`src/rtl/mul_share_arb.sv`:
```
// mul_share_arb: round-robin scheduler sharing one pipelined 16x16 multiplier.
// Ports: clk/rst (async low); en; req_valid/ready/op1/op2 in; mul_op1/2, mul_res;
//        rsp_valid/ack/data per requester; busy; grant_id (last issued ID).
module mul_share_arb #(
  parameter int NREQ    = 4,
  parameter int MUL_LAT = 2,
  parameter int IDW     = 2
) (
  input  logic               clk,
  input  logic               rst,
  input  logic               en,
  input  logic [NREQ-1:0]    req_valid,
  output logic [NREQ-1:0]    req_ready,
  input  logic [NREQ*16-1:0] req_op1,
  input  logic [NREQ*16-1:0] req_op2,
  output logic [15:0]        mul_op1,
  output logic [15:0]        mul_op2,
  input  logic [31:0]        mul_res,
  output logic [NREQ-1:0]    rsp_valid,
  input  logic [NREQ-1:0]    rsp_ack,
  output logic [NREQ*32-1:0] rsp_data,
  output logic               busy,
  output logic [IDW-1:0]     grant_id
);

  logic [NREQ-1:0]    pending;
  logic [NREQ-1:0]    elig;
  logic [NREQ-1:0]    sel;
  logic [IDW-1:0]     rr_ptr;
  logic [IDW-1:0]     sel_id;
  logic [IDW-1:0]     nxt_ptr;
  logic               sel_v;
  logic               xfer;
  logic [MUL_LAT-1:0] pv;
  logic [IDW-1:0]     pid [MUL_LAT];
  logic               done;
  logic [IDW-1:0]     done_id;

  assign elig = req_valid & ~pending & {NREQ{en}};

  always_comb begin
    int idx;
    sel_v  = 1'b0;
    sel_id = '0;
    idx    = 0;
    for (int k = 0; k < NREQ; k++) begin
      idx = int'(rr_ptr) + k;
      if (idx >= NREQ) idx = idx - NREQ;
      if (!sel_v && elig[idx]) begin
        sel_v  = 1'b1;
        sel_id = IDW'(idx);
      end
    end
    sel = sel_v ? (NREQ'(1) << sel_id) : '0;
  end

  // Gate with reset so nothing is offered while reset is held.
  assign req_ready = sel & {NREQ{rst}};
  assign xfer      = |(req_valid & req_ready);
  assign nxt_ptr   = (sel_id == IDW'(NREQ - 1)) ? '0 : sel_id + 1'b1;
  assign done      = pv[MUL_LAT-1];
  assign done_id   = pid[MUL_LAT-1];
  assign busy      = |pending;

  always_ff @(posedge clk or negedge rst) begin
    if (!rst) begin
      rr_ptr   <= '0;
      grant_id <= '0;
      mul_op1  <= '0;
      mul_op2  <= '0;
    end else if (xfer) begin
      rr_ptr   <= nxt_ptr;
      grant_id <= sel_id;
      mul_op1  <= req_op1[{sel_id, 4'd0} +: 16];
      mul_op2  <= req_op2[{sel_id, 4'd0} +: 16];
    end
  end

  // Valid+ID shadow of the multiplier pipeline.
  always_ff @(posedge clk or negedge rst) begin
    if (!rst) begin
      pv <= '0;
      for (int k = 0; k < MUL_LAT; k++) pid[k] <= '0;
    end else begin
      pv[0]  <= xfer;
      pid[0] <= sel_id;
      for (int k = 1; k < MUL_LAT; k++) begin
        pv[k]  <= pv[k-1];
        pid[k] <= pid[k-1];
      end
    end
  end

  // Issue and ack never hit the same ID on one edge: issue needs !pending,
  // ack needs rsp_valid, which implies pending.
  always_ff @(posedge clk or negedge rst) begin
    if (!rst) begin
      pending   <= '0;
      rsp_valid <= '0;
      rsp_data  <= '0;
    end else begin
      for (int i = 0; i < NREQ; i++) begin
        if (rsp_valid[i] && rsp_ack[i]) begin
          rsp_valid[i] <= 1'b0;
          pending[i]   <= 1'b0;
        end
        if (done && done_id == IDW'(i)) begin
          rsp_valid[i]         <= 1'b1;
          rsp_data[32*i +: 32] <= mul_res;
        end
        if (xfer && sel[i]) pending[i] <= 1'b1;
      end
    end
  end

endmodule

```
`config.mk`:
```
export PLATFORM = asap7
export DESIGN_NAME = mul_share_arb
export DESIGN_NICKNAME = d
export VERILOG_FILES = /design/src/rtl/mul_share_arb.sv
export SDC_FILE = /design/constraint.sdc
export NUM_CORES = 1
export LEC_CHECK = 0
export BUFFER_PORTS_ARGS = -buffer_cell BUFx4_ASAP7_75t_R
export CORE_ASPECT_RATIO = 0.75
export CORE_MARGIN = 1.5
export CORE_UTILIZATION = 47
export CORNER = WC
export CTS_CLUSTER_SIZE = 24
export DETAILED_ROUTE_END_ITERATION = 10
export GPL_TIMING_DRIVEN = 0
export PLACE_DENSITY = 0.78
export SLEW_MARGIN = 30
export SYNTH_ARGS = -nofsm -noshare
export SYNTH_HDL_FRONTEND = slang
export SYNTH_SLANG_ARGS = --single-unit
```
`constraint.sdc`:
```
# times in ps, capacitances in fF
create_clock -name clk -period 460 [get_ports clk]
set_clock_uncertainty 15 [all_clocks]
set_input_delay 92 -clock clk [delete_from_list [all_inputs] [get_ports clk]]
set_output_delay 92 -clock clk [all_outputs]
set_load 0.5 [all_outputs]
```
== Word-level counts from Yosys, hierarchy flattened ==
Cells that the tools add are included.
Widths: inputs -> output; s select.

* Reductions and logical operators: 29
* Order comparisons: 8
* Multiplexer cells: 38
* Multiply operators: 0
* Eq/ne operators: 4
* Div/mod/pow operators: 0
* Bitwise gates (word level): 5
* Shift operators: 3
* $add $sub $neg: 8

{| class="wikitable"
|+ Operator list
! kind !! count
|-
| $lt 32x4->1 const B || 4
|-
| $mux 32 || 4
|-
| $shiftx 64x7->16 || 2
|-
| $mux 1 || 24
|-
| $and 4x4->4 || 4
|-
| $reduce_bool 2->1 || 8
|-
| $logic_and 1x1->1 || 15
|-
| $sub 3x3->4 const B || 3
|-
| $mux 2 || 5
|-
| $ge 3x3->1 const B || 3
|-
| $bmux 1 s2 || 4
|-
| $reduce_or 4->1 || 2
|-
| $add 2x2->3 const B || 2
|-
| $eq 2x2->1 const B || 3
|-
| $mux 4 || 1
|-
| $not 4->4 || 1
|-
| $shl 1x2->4 const A || 1
|-
| $sub 2x3->4 const B || 1
|-
| $add 2x1->3 const B || 1
|-
| $ge 2x3->1 const B || 1
|-
| $logic_not 1->1 || 3
|-
| $add 2x1->2 const B || 1
|-
| $eq 2x1->1 const B || 1
|-
| $logic_not 2->1 || 1
|}

* Memories kept: 0
* Memory bits (read-only): 0
* Bits in registers: 178
* Output and inout port bits: 171
* Latch bits: 0
* Logic and storage cells: 114
* Memory bits (writable): 0

== Depth between registers and ports, before layout ==
Gate-level depths: netlist of the first run.

* Depth in word-level cells: 23
* Gate-level depth with buffers: 10
* Mapped depth without buffers: 6

== Worst setup path before layout of the first run ==
OpenSTA, ideal clock, no wires.

* Kind: reg-to-reg
* From: register pending[1]
* To: register mul_op1[10]
* Arrival time: 488.0 ps
* Cell stages (with the launch flop): 10
* Setup time: 10.6 ps
* Slack: -53.6 ps
* Required time: 434.4 ps
* Path buffers: 3
* Path through: DFFASRHQNx1 -> AND2x2 -> OR4x1 -> AO22x1 -> BUFx6f -> BUFx2 -> AND3x1 -> AO221x1 -> OA211x2 -> BUFx6f

* Longest elaborated chain between the ends: 21
* Elaborated cells on any way between the ends: 35

{| class="wikitable"
|+ RTL lines
! item !! RTL line !! text
|-
| start, declared || 26 || <nowiki>logic [NREQ-1:0] pending;</nowiki>
|-
| start signal, assigned || 98 || <nowiki>pending <= '0;</nowiki>
|-
| start signal, assigned by index || 105 || <nowiki>pending[i] <= 1'b0;</nowiki>
|-
| start signal, assigned by index || 111 || <nowiki>if (xfer && sel[i]) pending[i] <= 1'b1;</nowiki>
|-
| $not 4->4 * || 39 || <nowiki>assign elig = req_valid & ~pending & {NREQ{en}};</nowiki>
|-
| $and 4x4->4 * (2 in a row) || 39 ||
|-
| branches (longest 18 deep; another with $bmux 1 s2) || -- ||
|-
| end signal, assigned || 74 || <nowiki>mul_op1 <= req_op1[{sel_id, 4'd0} +: 16];</nowiki>
|-
| end, declared || 16 || <nowiki>output logic [15:0] mul_op1,</nowiki>
|}

Mark *: on every way between the ends. The select of a mux whose other input is x is not followed.
A chain may end at the register's enable or synchronous reset.

== Final worst setup path of the first run ==
* From: register pending[3]
* To: register mul_op2[14]

* Longest elaborated chain between the ends: 21
* Elaborated cells on any way between the ends: 35

{| class="wikitable"
|+ RTL lines
! item !! RTL line !! text
|-
| $not 4->4 * || 39 ||
|-
| $and 4x4->4 * (2 in a row) || 39 ||
|-
| branches (longest 18 deep; another with $bmux 1 s2) || -- ||
|-
| end signal, assigned || 75 || <nowiki>mul_op2 <= req_op2[{sel_id, 4'd0} +: 16];</nowiki>
|-
| end, declared || 17 || <nowiki>output logic [15:0] mul_op2,</nowiki>
|}

Marks and branches as above.

==> impl_metrics.toml, run 1 <==
[outcome]
run_status = "complete, but fails checks"
violations = "negative setup slack"

[setup_path]
critical-path-top-delay-family = "buffers and inverters"
end_kind = "register"
worstPathRequired_ps = 540
path_max_fanout = 6
cp_num_buf_inv = 9
r2r_cells = 15
slowest_delay_ps = 101
startpoint = "pending[3]"
crit_chain = "AND2x2 > OR4x1 > AOI22x1 > AO211x2 > BUFx6f > BUFx3 > BUFx6f > BUFx6f > BUFx6f > BUFx6f > BUFx6f > BUFx6f > BUFx6f > AO221x1 > OA211x2"
r2r-end = "mul_op2[14]"
critPathKind = "register to register"
arrival_ps = 703
cp-start-kind = "register"
slowest_stage = "DFFASRHQNx1"
reg2reg_setup_slack_ps = -162
crit_top_cell = "BUFx6f"
r2r_start = "pending[3]"

[place]
place_hpwl_um = 3130
gp_congestion = 0.608
placed_area_um2 = 181
portBuffers = 340

[route]
drt-vias-per-instance = 7.02
wire_per_inst_um = 2.50
num_vias = 11500
routed_wl_um = 4090
drt-initial-drc-count = 294
drt_pass1_iterations = 4
drc = 0
ant_nets = 0

[synthesis]
avgSynthCellArea_um2 = 0.142
syn_inst = 938
async_flop_share_pct = 100
yosysUniqueCellTypes = 34
synth_flop_cell = "DFFASRHQNx1"
netlist_area_um2 = 133
yosysWarnings = 1
ys_ff_latch = 178
ys_seq_area_share_pct = 50.6

[cells_and_area]
syn2layout_area_growth_pct = 42.0
fillCellCount = 1369
layout-drive-gt1-share_pct = 41.6
nets = 1689
utilization_pct = 68.3
n_antenna_cell = 0
design_area_um2 = 189

[pwr]
power_per_cell_area_nw_per_um2 = 10400
p_switching_mw = 0.629
p_clk_share_pct = 14.7
p_int_mw = 1.35
swShare_pct = 31.8
p_leak_nw = 2220
p_total_mw = 1.98
power_frac_comb_pct = 51.9
irDropWorstVdd_mv = 3.98
seqPwrFrac_pct = 33.3

[grt]
grt_usage_pct = 12.1
grt_pass1_vias = 10400
overflow = 0
grt_pass1_wl_um = 5940
grt_max_degree = 73

[clock_tree]
htree_levels = 4
clockRootBuffer = "BUFx4"
cts.clk_slew.worst_paths_ps = 26
clock_latency_ps = 128
cts.sink_count = 178
clk_path_buf_depth = 2
cts_buffers = 17
cts_tree = "built"

[floorplan]
start_util_pct = 48.1
die_y_um = 17.6
core_um2 = 277
io_pins = 342
die_area_um2 = 395
dieWidth_um = 22.5
rows = 53

[timing]
finalCritPeriodShare_pct = 135
finalSetupTns_ps = -3349
slew_headroom_pct = 57.9
setup_viol = 40
grt_setup_unrepaired = "true"
clock.fmax_mhz = 1610
hold_slack_ps = 7.34
layout_setup_ws_ps = -162
tightest_slew_ps = 135
maxSlewViolCount = 0
hold_viol_final = 0
post-route-min-period_ps = 622

[run]
cap_violations = 0

[worst_hold_path]
hold_class = "input port to asynchronous set/reset pin"
[flip-flops by register name (all words and copies together), names as in the netlist]
name	cells
done_id	2
grant_id	2
mul_op1	16
mul_op2	16
pending	4
pid	2
pv	2
rr_ptr	2
rsp_data	128
rsp_valid	4
[area by class of cell]
cell class	instances	area (µm²)	share of cell area (%)
Inverter	183	8.12	4.29
Sequential cell	178	67.5	35.6
Multi-Input combinational cell	478	48.4	25.6
Timing Repair Buffer	416	42.5	22.4
Clock buffer	21	4.16	2.19
Buffer	66	6.85	3.62
Clock inverter	10	1.08	0.569
Tap cell	106	3.09	1.63
Tie cell	178	7.79	4.11
[power groups by stage]
stage | registers [mW] | clock network (mW) | logic [mW]
after floorplan | 0.657 | 0 | 0.639
after global placement | 0.666 | 0 | 1.04
after detailed placement | 0.668 | 0 | 1.05
after CTS | 0.659 | 0.293 | 1.02
after global routing | 0.667 | 0.304 | 1.07
final | 0.660 | 0.292 | 1.03
[synthesized netlist by cell type, types with 2 or more instances]
cell type    count  share of area, %
OR3x1            2              0.13
NAND2x1          8              0.52
OAI21x1          5              0.44
OR4x1            3              0.23
AND3x1          71               4.7
AO32x1           2              0.17
BUFx6f          33               3.6
AO21x1         133               8.7
INVx2            2             0.087
OA21x2           5              0.38
BUFx2           56               3.1
AO22x1           2              0.20
OR2x2            4              0.26
INVx1          181               5.9
AND4x1           2              0.15
AOI21x1          4              0.35
BUFx3            8              0.52
DFFASRHQNx1    178                51
AO221x1         64               7.0
NOR2x1          67               4.4
AND2x2          64               4.2
OA211x2         32               2.8
[worst register-to-register path: stages, from the launching register on]
cell         delay [ps]
DFFASRHQNx1         101
AND2x2               48
OR4x1                67
AOI22x1              26
AO211x2              41
BUFx6f               33
BUFx3                30
BUFx6f               22
BUFx6f               21
BUFx6f               21
BUFx6f               20
BUFx6f               20
BUFx6f               21
BUFx6f               24
AO221x1              40
OA211x2              39
[layer usage]
| metal | routed length [µm] | vias up | global-route usage (%) |
|---|---|---|---|
| M7 | 2 | - | 0 |
| M1 | - | 4035 | - |
| M6 | 0 | 2 | 0 |
| M3 | 1760 | 1072 | 21.7 |
| M4 | 622 | 271 | 5.85 |
| M2 | 1360 | 6104 | 26.8 |
| M5 | 350 | 4 | 5.90 |
[cells by family after synthesis]
| logic type | after synthesis | share of synthesized area (%) |
|---|---|---|
| buffers and inverters | 281 | 13.4 |
| AOI/OAI and AO/OA | 253 | 21.0 |
| and+or+nand+nor | 224 | 14.9 |
| DFF | 178 | 50.6 |
| xor gates and xnor gates | 1 | 0.120 |
| other | 1 | 0.0328 |
[worst max path at each step]
stage                               to  slack [ps]  depth (start not counted)
final                      mul_op2[14]        -162                         15
after global placement     mul_op2[11]        -352                          7
after detailed placement   mul_op2[11]        -183                          9
after CTS                 req_ready[2]        -167                          7
after global routing      req_ready[3]        -179                          8
after floorplan            mul_op2[12]         -40                         10
[through the flow]
step                      setup WS (ps)  instances
final                              -162       1636
after global routing               -179       1636
after CTS                          -167       1634
after detailed placement           -183       1563
after global placement             -352       1561
after floorplan                   -39.7       1115
[repair_timing]
action,in CTS,in global routing
setup endpoints to repair,43,43
endpoints found under the hold margin,153,0
pin swaps,39,17
setup buffers,27,13
hold buffers,40,0
cloned,3,0
[cells in the final DEF (no fill, tap or decap), types with 9 or more instances in the layout]
master,Yosys,final
BUFx2,56,92
TIEHIx1,1,178
AND2x2,64,64
BUFx3,8,13
BUFx10,0,19
BUFx4f,0,9
BUFx6f,33,24
DFFASRHQNx1,178,178
OA211x2,32,32
INVx1,181,178
NOR2x1,67,65
AO221x1,64,64
AO21x1,133,132
BUFx4,0,335
AND3x1,71,69
Note: power is estimated with default switching activity, not from simulation.
==> inputs of run 2 (changes only) <==
--- a/config.mk
+++ b/config.mk
@@ -13,8 +13,10 @@
 export CTS_CLUSTER_SIZE = 24
 export DETAILED_ROUTE_END_ITERATION = 10
 export GPL_TIMING_DRIVEN = 0
+export HOLD_SLACK_MARGIN = 15.0
 export PLACE_DENSITY = 0.78
 export SLEW_MARGIN = 30
 export SYNTH_ARGS = -nofsm -noshare
 export SYNTH_HDL_FRONTEND = slang
 export SYNTH_SLANG_ARGS = --single-unit
+export TNS_END_PERCENT = 1
==> impl_metrics.toml, run 2 (synthesis gave the netlist of run 1 again) <==
[clock_tree]
clockRootBuffer = "BUFx4"
cts_buffers = 17
cts_tree = "built"
cts.sink_count = 178
htree_levels = 4
clock_latency_ps = 126
clk_path_buf_depth = 2
cts.clk_slew.worst_paths_ps = 28

[timing]
post-route-min-period_ps = 625
clock.fmax_mhz = 1600
tightest_slew_ps = 164
finalCritPeriodShare_pct = 136
grt_setup_unrepaired = "true"
maxSlewViolCount = 0
setup_viol = 41
hold_viol_final = 0
slew_headroom_pct = 48.7
layout_setup_ws_ps = -165
hold_slack_ps = 22.0

[worst_hold_path]
hold_class = "input port to register"
hp-start = "mul_res[11]"
min_path_cells = 3
whs_endpoint = "rsp_data[75]"

[pwr]
power_per_cell_area_nw_per_um2 = 10500
p_leak_nw = 2250
irDropWorstVdd_mv = 3.51
p_total_mw = 2.04

[cells_and_area]
utilization_pct = 69.6
final_cell_mix = "335 x BUFx4, 179 x INVx1, 178 x DFFASRHQNx1, 178 x TIEHIx1, 132 x AO21x1"
syn2layout_area_growth_pct = 44.7
fillCellCount = 1401
multi_input_area_um2 = 48.3
n_antenna_cell = 0
nets = 1728
largest_reg_flops = 128
seq_area_um2 = 67.5
layout-drive-gt1-share_pct = 43.0
mostFrequentLayoutCell = "BUFx4"
design_area_um2 = 193
reg_top3 = "rsp_data (128), mul_op1 (16), mul_op2 (16)"
regMostFlops = "rsp_data"

[setup_path]
worstPathRequired_ps = 353
r2r_start = "pending[0]"
r2r-end = "mul_op2[4]"
end_kind = "primary output"
cp_num_buf_inv = 2
reg2reg_setup_slack_ps = -143
r2r_cells = 11
crit_chain = "NAND2x1 > OR4x1 > AOI22x1 > AO211x2 > BUFx6f > AND3x4 > BUFx6f"
crit_top_cell = "BUFx6f"
cp-start-kind = "register"
critical-path-top-delay-family = "simple AND/OR/NAND/NOR gates"
arrival_ps = 518
path_max_fanout = 5
slowest_delay_ps = 109
slowest_stage = "DFFASRHQNx1"
critPathKind = "register to primary output"

[run]
cap_violations = 0

[place]
placed_area_um2 = 180
gp_congestion = 0.611
place_hpwl_um = 3110
portBuffers = 340

[floorplan]
start_util_pct = 48.1
die_y_um = 17.6
core_um2 = 277
dieWidth_um = 22.5
io_pins = 342
rows = 53
die_area_um2 = 395

[route]
drt_pass1_iterations = 7
drc = 0
num_vias = 11500
drt-vias-per-instance = 6.83
drt-initial-drc-count = 264
wire_per_inst_um = 2.41
ant_nets = 0
routed_wl_um = 4050

[grt]
grt_pass1_wl_um = 5960
grt_usage_pct = 12.1
overflow = 0
grt_max_degree = 68
grt_pass1_vias = 10400

[outcome]
run_status = "complete, but fails checks"
violations = "negative setup slack"
## run 2: how the worst max path moves through the flow
stage | start | end | slack (ps) | depth (start not counted)
6_report | pending[0] | req_ready[2] | -165 | 7
3_5_place_dp | rst | req_ready[0] | -184 | 8
4_1_cts | pending[1] | req_ready[2] | -166 | 7
3_3_place_gp | rst | req_ready[0] | -355 | 6
2_1_floorplan | en | mul_op2[12] | -40 | 10
5_1_grt | pending[1] | req_ready[2] | -182 | 7
## run 2: area by class of cell
type                    instances  share of cell area (%)
flip-flops and latches        178                    35.0
multi-input cells             478                    25.1
repair buffers                424                    22.0
plain buffers                  97                    5.29
inverters                     183                    4.19
tie cells                     178                    4.03
clock buffers                  19                    1.96
well taps                     106                    1.60
clock inverters                13                   0.952
## run 2: tightest hold or removal path, cell delays in order
cell and delay [ps]:
BUFx2 24, BUFx4 40, AO21x1 32
## run 2: report_power, final
part / leakage (nW) / switching [mW] / internal (mW)
Combinational: 1750 / 0.416 / 0.659
Sequential: 397 / 0.0794 / 0.578
Clock: 103 / 0.150 / 0.149
Total: 2250 / 0.646 / 1.39
## run 2: per-layer routing
layer,vias to the layer above,track usage [%],wire length [µm]
M6,2,0,0
M1,4114,-,-
M2,5955,27.7,1320
M4,266,6.09,693
M3,1113,20.8,1680
M5,2,5.89,350
M7,-,0,2
## run 2: repair_timing
action / in CTS / in global routing
setup endpoints to repair: 45 / 43
hold endpoints to repair: 169 / 25
pin swaps: 8 / 7
setup buffers: 17 / 2
gates cloned: 1 / 0
hold buffers: 46 / 14
## run 2: metrics by stage
| step | std cells | setup TNS (ps) | setup slack (ps) |
|---|---|---|---|
| final | 1676 | -4986 | -165 |
| after global routing | 1676 | -5463 | -182 |
| after CTS | 1658 | -4830 | -166 |
| after detailed placement | 1563 | -6772 | -184 |
| after global placement | 1561 | -14104 | -355 |
| after floorplan | 1115 | -1374 | -39.7 |
